[src/rtl/fifo_if.sv]
`default_nettype none
// ============================================================================
// Module      : fifo_if
// Description : Write/read handshake and status bundle for the byte FIFO.
//               The master side is the producer/consumer pair. The slave
//               side is the FIFO itself.
// Revision    : 1.0 - initial release
// ============================================================================
interface fifo_if #(
  parameter int DATA_WIDTH = 8
);

  logic                  WREN;
  logic                  RDEN;
  logic [DATA_WIDTH-1:0] data_in;
  logic                  full;
  logic                  empty;
  logic [DATA_WIDTH-1:0] data_out;

  modport master (
    output WREN,
    output RDEN,
    output data_in,
    input  full,
    input  empty,
    input  data_out
  );

  modport slave (
    input  WREN,
    input  RDEN,
    input  data_in,
    output full,
    output empty,
    output data_out
  );

endinterface
`default_nettype wire

[src/rtl/fifo.sv]
`default_nettype none
// ============================================================================
// Module      : fifo
// Description : Single-clock synchronous FIFO with registered read data.
//               Flags are decoded from an occupancy counter. Reads have one
//               cycle of latency, and there is no write-to-read bypass.
// Revision    : 1.0 - initial release
// ============================================================================
module fifo #(
  parameter int DATA_WIDTH = 8,
  parameter int DEPTH      = 8
) (
  input  logic   clk,
  input  logic   rst,
  fifo_if.slave  bus
);

  localparam int ADDR_WIDTH = $clog2(DEPTH);

  localparam logic [ADDR_WIDTH:0]   COUNT_FULL = (ADDR_WIDTH+1)'(DEPTH);
  localparam logic [ADDR_WIDTH:0]   COUNT_ONE  = (ADDR_WIDTH+1)'(1);
  localparam logic [ADDR_WIDTH:0]   COUNT_ZERO = '0;
  localparam logic [ADDR_WIDTH-1:0] PTR_ONE    = ADDR_WIDTH'(1);

  // Storage array (not reset: contents are unreachable until rewritten)
  logic [DATA_WIDTH-1:0] mem_q [DEPTH];

  logic [ADDR_WIDTH-1:0] wr_ptr_q, wr_ptr_d;
  logic [ADDR_WIDTH-1:0] rd_ptr_q, rd_ptr_d;
  logic [ADDR_WIDTH:0]   count_q,  count_d;
  logic [DATA_WIDTH-1:0] data_out_q, data_out_d;

  logic full_w;
  logic empty_w;
  logic wr_ok;
  logic rd_ok;

  // Flags come from the registered count only. They therefore reflect
  // pre-edge state, which is what gates acceptance below.
  assign full_w  = (count_q == COUNT_FULL);
  assign empty_w = (count_q == COUNT_ZERO);

  // A write while full is dropped and a read while empty is ignored.
  assign wr_ok = bus.WREN & ~full_w;
  assign rd_ok = bus.RDEN & ~empty_w;

  assign bus.full     = full_w;
  assign bus.empty    = empty_w;
  assign bus.data_out = data_out_q;

  // Next-state for pointers, occupancy and read data. Pointers wrap naturally.
  always_comb begin
    wr_ptr_d   = wr_ptr_q;
    rd_ptr_d   = rd_ptr_q;
    count_d    = count_q;
    data_out_d = data_out_q;

    if (wr_ok) begin
      wr_ptr_d = wr_ptr_q + PTR_ONE;
    end

    if (rd_ok) begin
      rd_ptr_d   = rd_ptr_q + PTR_ONE;
      data_out_d = mem_q[rd_ptr_q];
    end

    case ({wr_ok, rd_ok})
      2'b10:   count_d = count_q + COUNT_ONE;
      2'b01:   count_d = count_q - COUNT_ONE;
      default: count_d = count_q;
    endcase
  end

  // Control state register. Reset wins over any same-cycle request.
  always_ff @(posedge clk) begin
    if (rst) begin
      wr_ptr_q   <= '0;
      rd_ptr_q   <= '0;
      count_q    <= '0;
      data_out_q <= '0;
    end else begin
      wr_ptr_q   <= wr_ptr_d;
      rd_ptr_q   <= rd_ptr_d;
      count_q    <= count_d;
      data_out_q <= data_out_d;
    end
  end

  // Array write port. A write in the reset cycle is discarded.
  always_ff @(posedge clk) begin
    if (!rst && wr_ok) begin
      mem_q[wr_ptr_q] <= bus.data_in;
    end
  end

endmodule
`default_nettype wire

[src/flat_wrapper.sv]
// flat-port wrapper written by rule: the top's interface ports become plain ports
module fifo_flat 
#(
  parameter int DATA_WIDTH = 8,
  parameter int DEPTH      = 8
)
  (clk, rst, bus_WREN, bus_RDEN, bus_data_in, bus_full, bus_empty, bus_data_out);
  fifo_if #(.DATA_WIDTH(DATA_WIDTH)) bus_i ();
  input  logic clk;
  input  logic rst;
  input wire logic [$bits(bus_i.WREN)-1:0] bus_WREN;
  input wire logic [$bits(bus_i.RDEN)-1:0] bus_RDEN;
  input wire logic [$bits(bus_i.data_in)-1:0] bus_data_in;
  output wire logic [$bits(bus_i.full)-1:0] bus_full;
  output wire logic [$bits(bus_i.empty)-1:0] bus_empty;
  output wire logic [$bits(bus_i.data_out)-1:0] bus_data_out;
  assign bus_i.WREN = bus_WREN;
  assign bus_i.RDEN = bus_RDEN;
  assign bus_i.data_in = bus_data_in;
  assign bus_full = bus_i.full;
  assign bus_empty = bus_i.empty;
  assign bus_data_out = bus_i.data_out;
  fifo #(.DATA_WIDTH(DATA_WIDTH), .DEPTH(DEPTH)) u_core (.clk(clk), .rst(rst), .bus(bus_i));
endmodule
[config.mk]
export PLATFORM = ihp-sg13g2
export DESIGN_NAME = fifo_flat
export DESIGN_NICKNAME = d
export VERILOG_FILES = /design/src/rtl/fifo_if.sv /design/src/rtl/fifo.sv /design/src/flat_wrapper.sv
export SDC_FILE = /design/constraint.sdc
export NUM_CORES = 1
export LEC_CHECK = 0
export ABC_AREA = 1
export BUFFER_PORTS_ARGS = -buffer_cell sg13g2_buf_4
export CORE_MARGIN = 24
export CORE_UTILIZATION = 65
export CTS_BUF_LIST = sg13g2_buf_2
export DETAILED_ROUTE_END_ITERATION = 10
export GPL_TIMING_DRIVEN = 0
export PLACE_DENSITY_LB_ADDON = 0.15
export SLEW_MARGIN = 15
export SYNTH_ARGS = -nofsm -noshare
export SYNTH_HDL_FRONTEND = slang
export SYNTH_SLANG_ARGS = --single-unit
[constraint.sdc]
create_clock -name clk -period 2.6 [get_ports clk]
set_input_delay 0.39 -clock clk [delete_from_list [all_inputs] [get_ports clk]]
set_output_delay 0.39 -clock clk [all_outputs]
set_load 0.02 [all_outputs]
# Word level (Yosys, flattened, before mapping)
# Memories as Yosys holds them, arrays and structs flattened. A register that Yosys moved wholly into a read port is not among the register bits.
# Cells that the tools add are included.
# Widths: inputs -> output; s select.
[totals]
in_bits = 12
out_inout_bits = 10
mem_bits_rw = 64
mem_count = 1
register_bits = 10
[classes]
bitwise_logic = 4
addsub = 4
reduce_logical = 4
n_eq_ne = 3
mux = 3
[memory_table]
columns = ["name", "words", "width", "read_ports", "rd_clocked_by_memory_dff", "write_ports", "line_no", "text"]
rows = [
  ["u_core.mem_q", 8, 8, 1, 1, 1, "fifo.sv:26", "logic [DATA_WIDTH-1:0] mem_q [DEPTH];"],
]
[op_table]
columns = ["op", "count"]
rows = [
  ["$pmux 4 s2", 1],
  ["$add 3x1->3 const B", 2],
  ["$add 4x1->4 const B", 1],
  ["$eq 4x4->1 const B", 1],
  ["$logic_not 4->1", 1],
  ["$sub 4x1->4 const B", 1],
  ["$and 1x1->1", 2],
  ["$eq 2x1->1 const B", 1],
  ["$eq 2x2->1 const B", 1],
  ["$mux 1", 2],
  ["$not 1->1", 2],
  ["$reduce_bool 2->1", 1],
  ["$logic_and 1x1->1", 1],
  ["$logic_not 1->1", 1],
]

# Logic depth before layout (Yosys ltp)
# Gate-level depths: netlist of the first run.
[logic_depth]
word_depth = 6
ltp_mapped = 11
depth_no_buf = 10

# Worst setup path before layout of the first run
# OpenSTA, ideal clock, no wires.
[synth_path]
kind = "input -> register"
start = "in bus_WREN"
end = "mem u_core.mem_q[1][5]"
setup_slack_ns = 1.442
setup_ns = 0.125
arrival_ns = 1.033
cell_stages = 8
path_buffers = 2
cell_sequence = "nor2b_2 -> nand2_2 -> nor2_2 -> nand3_1 -> buf_4 -> buf_16 -> nand2_1 -> o21ai_1"
[synth_via]
elab_chain_len = 4
[synth_rtl]
columns = ["element", "line_no", "text"]
rows = [
  ["start: declaration", "flat_wrapper.sv:11", "input wire logic [$bits(bus_i.WREN)-1:0] bus_WREN;"],
  ["$and 1x1->1", "fifo.sv:44", "assign wr_ok = bus.WREN & ~full_w;"],
  ["$logic_and 1x1->1", "fifo.sv:91", "if (!rst && wr_ok) begin"],
  ["$mux 1", "fifo.sv:91", ""],
  ["$mux 1 (not written as such)", "fifo.sv:92", "mem_q[wr_ptr_q] <= bus.data_in;"],
  ["end: declaration", "fifo.sv:26", ""],
]
# Every way passes these cells.

==> results of run 1 <==
metal layers:
layer / share of wire (%) / vias up / track usage (%)
Metal5: 0.021 / - / 0
Metal4: 7.7 / 2 / 0.4818
Metal3: 43 / 193 / 12.62
Metal2: 50 / 1590 / 21.80
Metal1: - / 1722 / -
layout by cell type, fill, tap and decap left out, drive strengths merged:
master	count
nand2	108
dfrbpq	82
tiehi	82
buf	76
o21ai	70
nand3	48
inv	35
nand2b	32
a21oi	20
nor2	15
a22oi	7
nor3	5
nor2b	4
nand4	2
area by class of cell:
class,count,area share (%)
buffer,20,3.367
multi-input combinational,311,32.00
inverter,21,1.434
clock inverter,14,0.9124
timing repair buffer,39,5.214
sequential,82,48.10
tie,82,7.126
clock buffer,17,1.847
worst reg2reg max path, stage by stage (launching register included):
cell and delay [ps]:
dfrbpq_1 210, buf_2 100, buf_1 200, inv_1 210
buf_1 150, buf_1 170, nand2b_1 90, nand3_1 140
nand3_1 110, nand3_1 140, a21oi_1 80
flip-flops by register name, indices dropped and copies added (netlist names):
register / count
u_core.wr_ptr_q: 3
u_core.mem_q: 64
u_core.bus.data_out: 8
u_core.count_q: 4
u_core.rd_ptr_q: 3
cell families after synthesis:
logic type,count (synthesis)
and+or+nand+nor,214
AOI/OAI and AO/OA,97
DFF,82
buffers and inverters,41
other,1
worst max path at each step:
stage                             end  depth (start not counted)
2_1_floorplan      u_core.mem_q[1][5]                          8
3_3_place_gp       u_core.mem_q[5][6]                          9
3_5_place_dp       u_core.mem_q[5][1]                          9
4_1_cts        u_core.bus.data_out[6]                         10
5_1_grt        u_core.bus.data_out[6]                         10
6_report       u_core.bus.data_out[6]                         10
power breakdown:
group          total, W  switching, W  internal, W
Clock          0.000439      0.000295     0.000144
Sequential      0.00218      0.000103      0.00208
Combinational  0.000615      0.000368     0.000247
Total           0.00323      0.000765      0.00247
per-stage QoR:
stage | util [%] | hold slack, ps | std cells | setup WS [ps]
5_1_grt | 81.58 | 138.4 | 586 | 786.7
2_1_floorplan | - | 264.0 | 516 | 1442
3_5_place_dp | 79.33 | 278.8 | 555 | 984.3
6_report | 81.58 | 196.1 | 586 | 875.1
4_1_cts | 81.58 | 183.4 | 586 | 925.7
3_3_place_gp | 78.06 | 274.9 | 537 | 1213
==> results.ini, run 1 <==
[run_status]
status = finished with violations
violations = max-fanout violations

[cells_and_area]
n_antenna_cell = 0
final_nets = 586
multi_input_area_um2 = 2673
area_growth_syn_to_layout_pct = 17.66
fin_area_um2 = 8352
fill_cells = 405
drive_gt1_share_pct = 11.09
seq_area_um2 = 4017

[route]
num_vias = 3507
drt_iter0_markers = 301
drt-metal2-wl_mm = 7.000
dr_wl_metal3_mm = 6.037
drt-total-wl_mm = 14.14
drt_pass1_iterations = 5
ant_nets = 0
wl_per_cell_um = 24.12
drc = 0
wl_metal4_mm = 1.094
vias_per_cell = 5.985

[sta]
fmax_ghz = 0.5797
period_minus_slack_ps = 1725
final.setup.tns_ps = 0
relSlewSlack_pct = 89.79
skew_ps = 12.40
slew_viol_final = 0
rsz0062_at_grt = false
worstMarginPinSlew_ps = 255.9
period_share_pct = 66.34
finalSetupViolCount = 0
drv_fanout = 1
hold_violations = 0

[synth]
yosys.area.top_type = dfrbpq_1
yosysMostFrequentCell = nand2_1
synth-simple-area-share_pct = 25.08
synth_cells = 435
synth_comb_area_leader = simple AND/OR/NAND/NOR gates
ys_types = 22
ys_ff_latch = 82
synth_compound_area_share_pct = 12.57
syn_area_um2 = 7098
synthTopCellsByCount = nand2_1 (100), dfrbpq_1 (82), o21ai_1 (70)
yosys_warnings = 1
avgSynthCellArea_um2 = 16.32
synthMuxAreaShare_pct = 0
ys_seq_area_share_pct = 56.60
synth_xor_area_share_pct = 0
synth.top_cell.area_share_pct = 56.60
synth_area_leaders = dfrbpq_1 (57%), nand2_1 (10%), o21ai_1 (8.9%), nand3_1 (6.1%), nand2b_1 (4.1%)
synth-main-ff-cell = dfrbpq_1

[floorplan]
die-area_um2 = 23260
die_w_um = 152.5
std_cell_rows = 26
well_tap_count = 0
chipHeight_um = 152.5
initial_core_util_pct = 69.34
core_um2 = 10240
pin_count = 22

[hold_path]
min_path_type = input port to register
hold_end = u_core.rd_ptr_q[2]
min-delay-start = rst
whs_path_depth = 2

[clocking]
root_buffer = buf_2
clk_pin_slew_ps = 70
clock_latency_ps = 350
clkSinkCount = 82
cts-resized-gates = 0
numCtsBuffers = 17
clock_path_buffers = 2
htree_levels = 4
cts_hold_buf = 0
cts_tree = done
cts_setup_buffers = 0

[global_route]
grt_pass1_vias = 3380
track_usage_pct = 8.450
grt_pass1_wl_mm = 22.14
antenna_found_initial = 0
grt_max_degree = 17
grt.overflow.total = 0

[worst_setup_path]
startpoint_type = register
reg2reg_depth = 10
reg2reg_slack_ps = 880
crit_family = buffers and inverters
r2r_end = u_core.bus.data_out[6]
cp_cell_sequence = buf_2, buf_1, inv_1, buf_1, buf_1, nand2b_1, nand3_1, nand3_1, nand3_1, a21oi_1
cp.arrival_ps = 1940
crit_slowest_cell = dfrbpq_1
crit_required_ps = 2820
cpPeakStageDelay_ps = 210
r2r-start = u_core.rd_ptr_q[0]
cp-startpoint = u_core.rd_ptr_q[0]
critPathBufInv = 5
path_max_fanout = 8
endpoint_kind = register
criticalPathCategory = register to register

[placement]
portBuffers = 21
gp_congestion = 0.5074
hpwl_mm = 10.67
placed_area_um2 = 8121

[flow_run]
max-cap-violations = 0

[power_and_ir_drop]
p_per_area_nw_per_um2 = 387.0
total_power_w = 0.003232
leakage_nw = 165.0
peakVddDrop_uv = 2714

No activity file was read; power rests on OpenSTA's default activity.
==> inputs of run 2 (changes only) <==
- CORE_UTILIZATION: 65 -> 55
- clock period: 2.6 -> 1.4 ns (I/O delays scaled with it)
==> results.ini, run 2 (same netlist as run 1, synthesis figures left out) <==
[run_status]
status = finished with violations
violations = max-fanout violations

[floorplan]
die-area_um2 = 26110
pin_count = 22
std_cell_rows = 29
initial_core_util_pct = 57.16
die_w_um = 161.6
chipHeight_um = 161.6
well_tap_count = 0
core_um2 = 12420

[hold_path]
min_path_type = input port to register
hold_end = u_core.bus.data_out[4]
min-delay-start = rst
whs_path_depth = 3

[clocking]
root_buffer = buf_2
clock_path_buffers = 2
clkSinkCount = 82
clock_latency_ps = 340
clk_pin_slew_ps = 70
htree_levels = 4
cts_tree = done
numCtsBuffers = 17

[power_and_ir_drop]
p_switching_w = 0.001402
total_power_w = 0.006049
leakage_nw = 274.6
p_seq_share_pct = 66.8
clkPwrFrac_pct = 13.2
switching_share_pct = 23.18
p_comb_share_pct = 19.9
p_per_area_nw_per_um2 = 692.5
peakVddDrop_uv = 6312
p_int_w = 0.004646

[global_route]
grt_pass1_vias = 3343
grt_pass1_wl_mm = 21.64
antenna_found_initial = 0
grt_max_degree = 17
track_usage_pct = 7.440
grt.overflow.total = 0

[sta]
hold_violations = 0
relSlewSlack_pct = 89.97
worstMarginPinSlew_ps = 251.4
period_minus_slack_ps = 1348
period_share_pct = 96.28
drv_fanout = 1
rsz0062_at_grt = true
finalSetupViolCount = 0
skew_ps = 14.02
slew_viol_final = 0
fmax_ghz = 0.7419

[worst_setup_path]
path_max_fanout = 8
criticalPathCategory = register to register
r2r-start = u_core.count_q[2]
reg2reg_slack_ps = 50
reg2reg_depth = 11
endpoint_kind = register
crit_slowest_cell = dfrbpq_2
cp.arrival_ps = 1550
crit_family = simple AND/OR/NAND/NOR gates
startpoint_type = register
r2r_end = u_core.mem_q[5][2]
cp_cell_sequence = nor2_2, nand2_2, nor2b_2, nor2b_2, nand2_2, nor2_2, nand3_1, buf_4, buf_16, buf_16, o21ai_1
cpPeakStageDelay_ps = 210
critPathBufInv = 3
crit_required_ps = 1600

[cells_and_area]
fin_area_um2 = 8735
final_nets = 624
area_growth_syn_to_layout_pct = 23.06
regMostFlops = u_core.mem_q
final_common_cell = nand2_1
most-common-layout-cells = nand2_1 (100), tiehi (82), dfrbpq_1 (78), o21ai_1 (70), buf_1 (56)
drive_gt1_share_pct = 12.82
largest_register_ffs = 64
n_antenna_cell = 0

[placement]
portBuffers = 21
hpwl_mm = 10.41
placed_area_um2 = 8121
gp_congestion = 0.4974

[flow_run]
max-cap-violations = 0

[route]
drt_pass1_iterations = 5
drt_iter0_markers = 242
drc = 0
vias_per_cell = 5.599
num_vias = 3494
ant_nets = 0
drt-total-wl_mm = 14.30
wl_per_cell_um = 22.92

[run 2: layout make-up]
class / count / area, um2
flip-flops and latches: 82 / 4024
fillers: 594 / 3683
multi-input cells: 311 / 2673
repair buffers: 78 / 840.1
tie cells: 82 / 595.1
plain buffers: 19 / 246.8
clock buffers: 17 / 154.2
inverters: 21 / 125.2
clock inverters: 14 / 76.20
[run 2: worst max-delay path by stage]
stage | from | endpoint | slack [ps] | cells past startpoint
after global placement | u_core.count_q[0] | u_core.mem_q[5][6] | 70 | 11
after CTS | u_core.count_q[2] | u_core.mem_q[5][3] | 4 | 11
after global routing | u_core.count_q[2] | u_core.mem_q[5][3] | -40 | 11
after detailed placement | u_core.rd_ptr_q[0] | u_core.bus.data_out[2] | -160 | 10
after floorplan | u_core.count_q[0] | u_core.mem_q[1][5] | 270 | 11
final | u_core.count_q[2] | u_core.mem_q[5][2] | 50 | 11
[run 2: power by group through the flow]
stage          clock network [W]  registers [W]  logic, W
6_report                0.000801        0.00404   0.00120
5_1_grt                 0.000924        0.00407   0.00135
4_1_cts                 0.000814        0.00404   0.00113
3_5_place_dp                   0        0.00410   0.00110
3_3_place_gp                   0        0.00409   0.00104
2_1_floorplan                  0        0.00407  0.000723
[run 2: worst min-delay path, stage by stage]
cell and delay (ps):
buf_4 70, buf_1 90, a21oi_1 40
[run 2: per-stage QoR]
stage / setup WS (ps) / TNS, ps / hold slack, ps / utilization [%] / instances
final: 52.13 / 0 / 111.7 / 70.34 / 624
after CTS: 3.586 / 0 / 4.303 / 67.77 / 593
after floorplan: 268.3 / 0 / 264.0 / - / 516
after global placement: 68.68 / 0 / 275.4 / 64.35 / 537
after detailed placement: -159.3 / -2459 / 279.6 / 65.40 / 555
after global routing: -44.37 / -218.3 / 69.16 / 70.34 / 624
[run 2: metal layers]
layer   GRT usage, %  vias to the layer above  routed length [um]
Metal2         18.92                     1566                7208
Metal1             -                     1803                   -
Metal3         11.40                      123                6227
Metal5             0                        -                  14
Metal4        0.3288                        2                 853
[run 2: what timing repair did]
item                                    4_1_cts  5_1_grt
pin swaps                                     2        9
hold buffers                                  0        1
endpoints found under the setup margin       55       53
gates cloned                                  0        0
hold endpoints to repair                      0        2
setup buffers                                 7       31
gates resized for setup                       7       20
==> inputs of run 3 (changes only) <==
- CORE_UTILIZATION: 55 -> 65
- clock period: 1.4 -> 1.7 ns (I/O delays scaled with it)
==> results.ini, run 3 (same netlist as run 1, synthesis figures left out) <==
[run_status]
violations = max-fanout violations
status = finished with violations

[clocking]
cts_tree = done
htree_levels = 4
numCtsBuffers = 17
clock_latency_ps = 340
cts_setup_buffers = 0
clkSinkCount = 82
clock_path_buffers = 2
root_buffer = buf_2
clk_pin_slew_ps = 70

[hold_path]
min_path_type = input port to register
whs_path_depth = 2
min-delay-start = rst

[cells_and_area]
area_growth_syn_to_layout_pct = 17.71
regMostFlops = u_core.mem_q
n_antenna_cell = 0
most-common-layout-cells = nand2_1 (100), dfrbpq_1 (82), tiehi (82), o21ai_1 (70), nand3_1 (48)
fill_cells = 405
fin_cells = 586
final_nets = 586
drive_gt1_share_pct = 11.43
largest_register_ffs = 64
final_common_cell = nand2_1

[worst_setup_path]
criticalPathCategory = register to register
r2r-start = u_core.count_q[0]
crit_end = u_core.mem_q[5][2]
startpoint_type = register
path_max_fanout = 8
cp-startpoint = u_core.count_q[0]
crit_required_ps = 1910
cp.arrival_ps = 1770
reg2reg_depth = 11
endpoint_kind = register
r2r_end = u_core.mem_q[5][2]
reg2reg_slack_ps = 140

[global_route]
grt_pass1_wl_mm = 22.14
grt.overflow.total = 0
antenna_found_initial = 0
track_usage_pct = 8.450
grt_max_degree = 17
grt_pass1_vias = 3380

[floorplan]
die_w_um = 152.5
die-area_um2 = 23260
core_um2 = 10240
initial_core_util_pct = 69.34
well_tap_count = 0
chipHeight_um = 152.5
pin_count = 22
std_cell_rows = 26

[sta]
setup_slack_ps = 137.7
slew_viol_final = 0
rsz0062_at_grt = false
finalSetupViolCount = 0
worstMarginPinSlew_ps = 253.5
period_minus_slack_ps = 1562
fmax_ghz = 0.6401
relSlewSlack_pct = 89.89
drv_fanout = 1
skew_ps = 10.41
period_share_pct = 91.90
final.setup.tns_ps = 0
hold_violations = 0

[power_and_ir_drop]
p_per_area_nw_per_um2 = 591.4
leakage_nw = 164.8
total_power_w = 0.004941
peakVddDrop_uv = 4192

[route]
drt_pass1_iterations = 4
drt-total-wl_mm = 14.12
num_vias = 3483
vias_per_cell = 5.944
drc = 0
wl_per_cell_um = 24.09
ant_nets = 0
drt_iter0_markers = 284

[placement]
gp_congestion = 0.5074
hpwl_mm = 10.67
place_ws_ps = 103.4
dp_cells = 555
portBuffers = 21

[flow_run]
max-cap-violations = 0

## run 3: where the power goes
part | switching [W] | internal (W) | total [W]
Sequential | 0.000156 | 0.00317 | 0.00333
Clock | 0.000447 | 0.000220 | 0.000667
Combinational | 0.000564 | 0.000380 | 0.000944
Total | 0.00117 | 0.00377 | 0.00494
## run 3: per-stage QoR
stage,utilization [%],area [um2],hold slack (ps)
after floorplan,-,7686,264.0
after global placement,78.06,7991,274.9
after detailed placement,79.33,8121,278.8
after CTS,81.58,8352,48.42
after global routing,81.62,8355,3.448
final,81.62,8355,63.65
## run 3: cell type report
type | count | area, um2 | share of cell area, %
buffer | 20 | 281.2 | 3.366
clock buffer | 17 | 154.2 | 1.846
clock inverter | 14 | 76.20 | 0.9121
inverter | 21 | 121.6 | 1.455
multi-input combinational | 311 | 2673 | 31.99
sequential | 82 | 4017 | 48.08
tie | 82 | 595.1 | 7.123
timing repair buffer | 39 | 437.3 | 5.233
## run 3: per-layer routing
metal,track usage (%),wire [um],vias up
Metal1,-,-,1720
Metal2,21.80,7000,1582
Metal3,12.62,6030,178
Metal4,0.4818,1066,3
Metal5,0,19,-
## run 3: worst min path at each step
stage,to
floorplan,u_core.mem_q[1][5]
global placement,u_core.mem_q[5][0]
detailed placement,u_core.mem_q[5][4]
CTS,u_core.rd_ptr_q[2]
global route,u_core.rd_ptr_q[2]
finish,u_core.rd_ptr_q[2]
## run 3: timing repair
action | 4_1_cts | 5_1_grt
hold buffers | 0 | 0
resized for setup | 0 | 2
endpoints found under the setup margin | 0 | 5
## run 3: critical path, stage by stage (launching register included)
cell and delay, ps:
dfrbpq_1 270, nor2_2 90, nand2_2 50, nor2b_2 40, nor2b_2 110, nand2_2 120, nor2_2 110, nand3_1 140
buf_4 140, buf_16 80, buf_1 150, o21ai_1 130
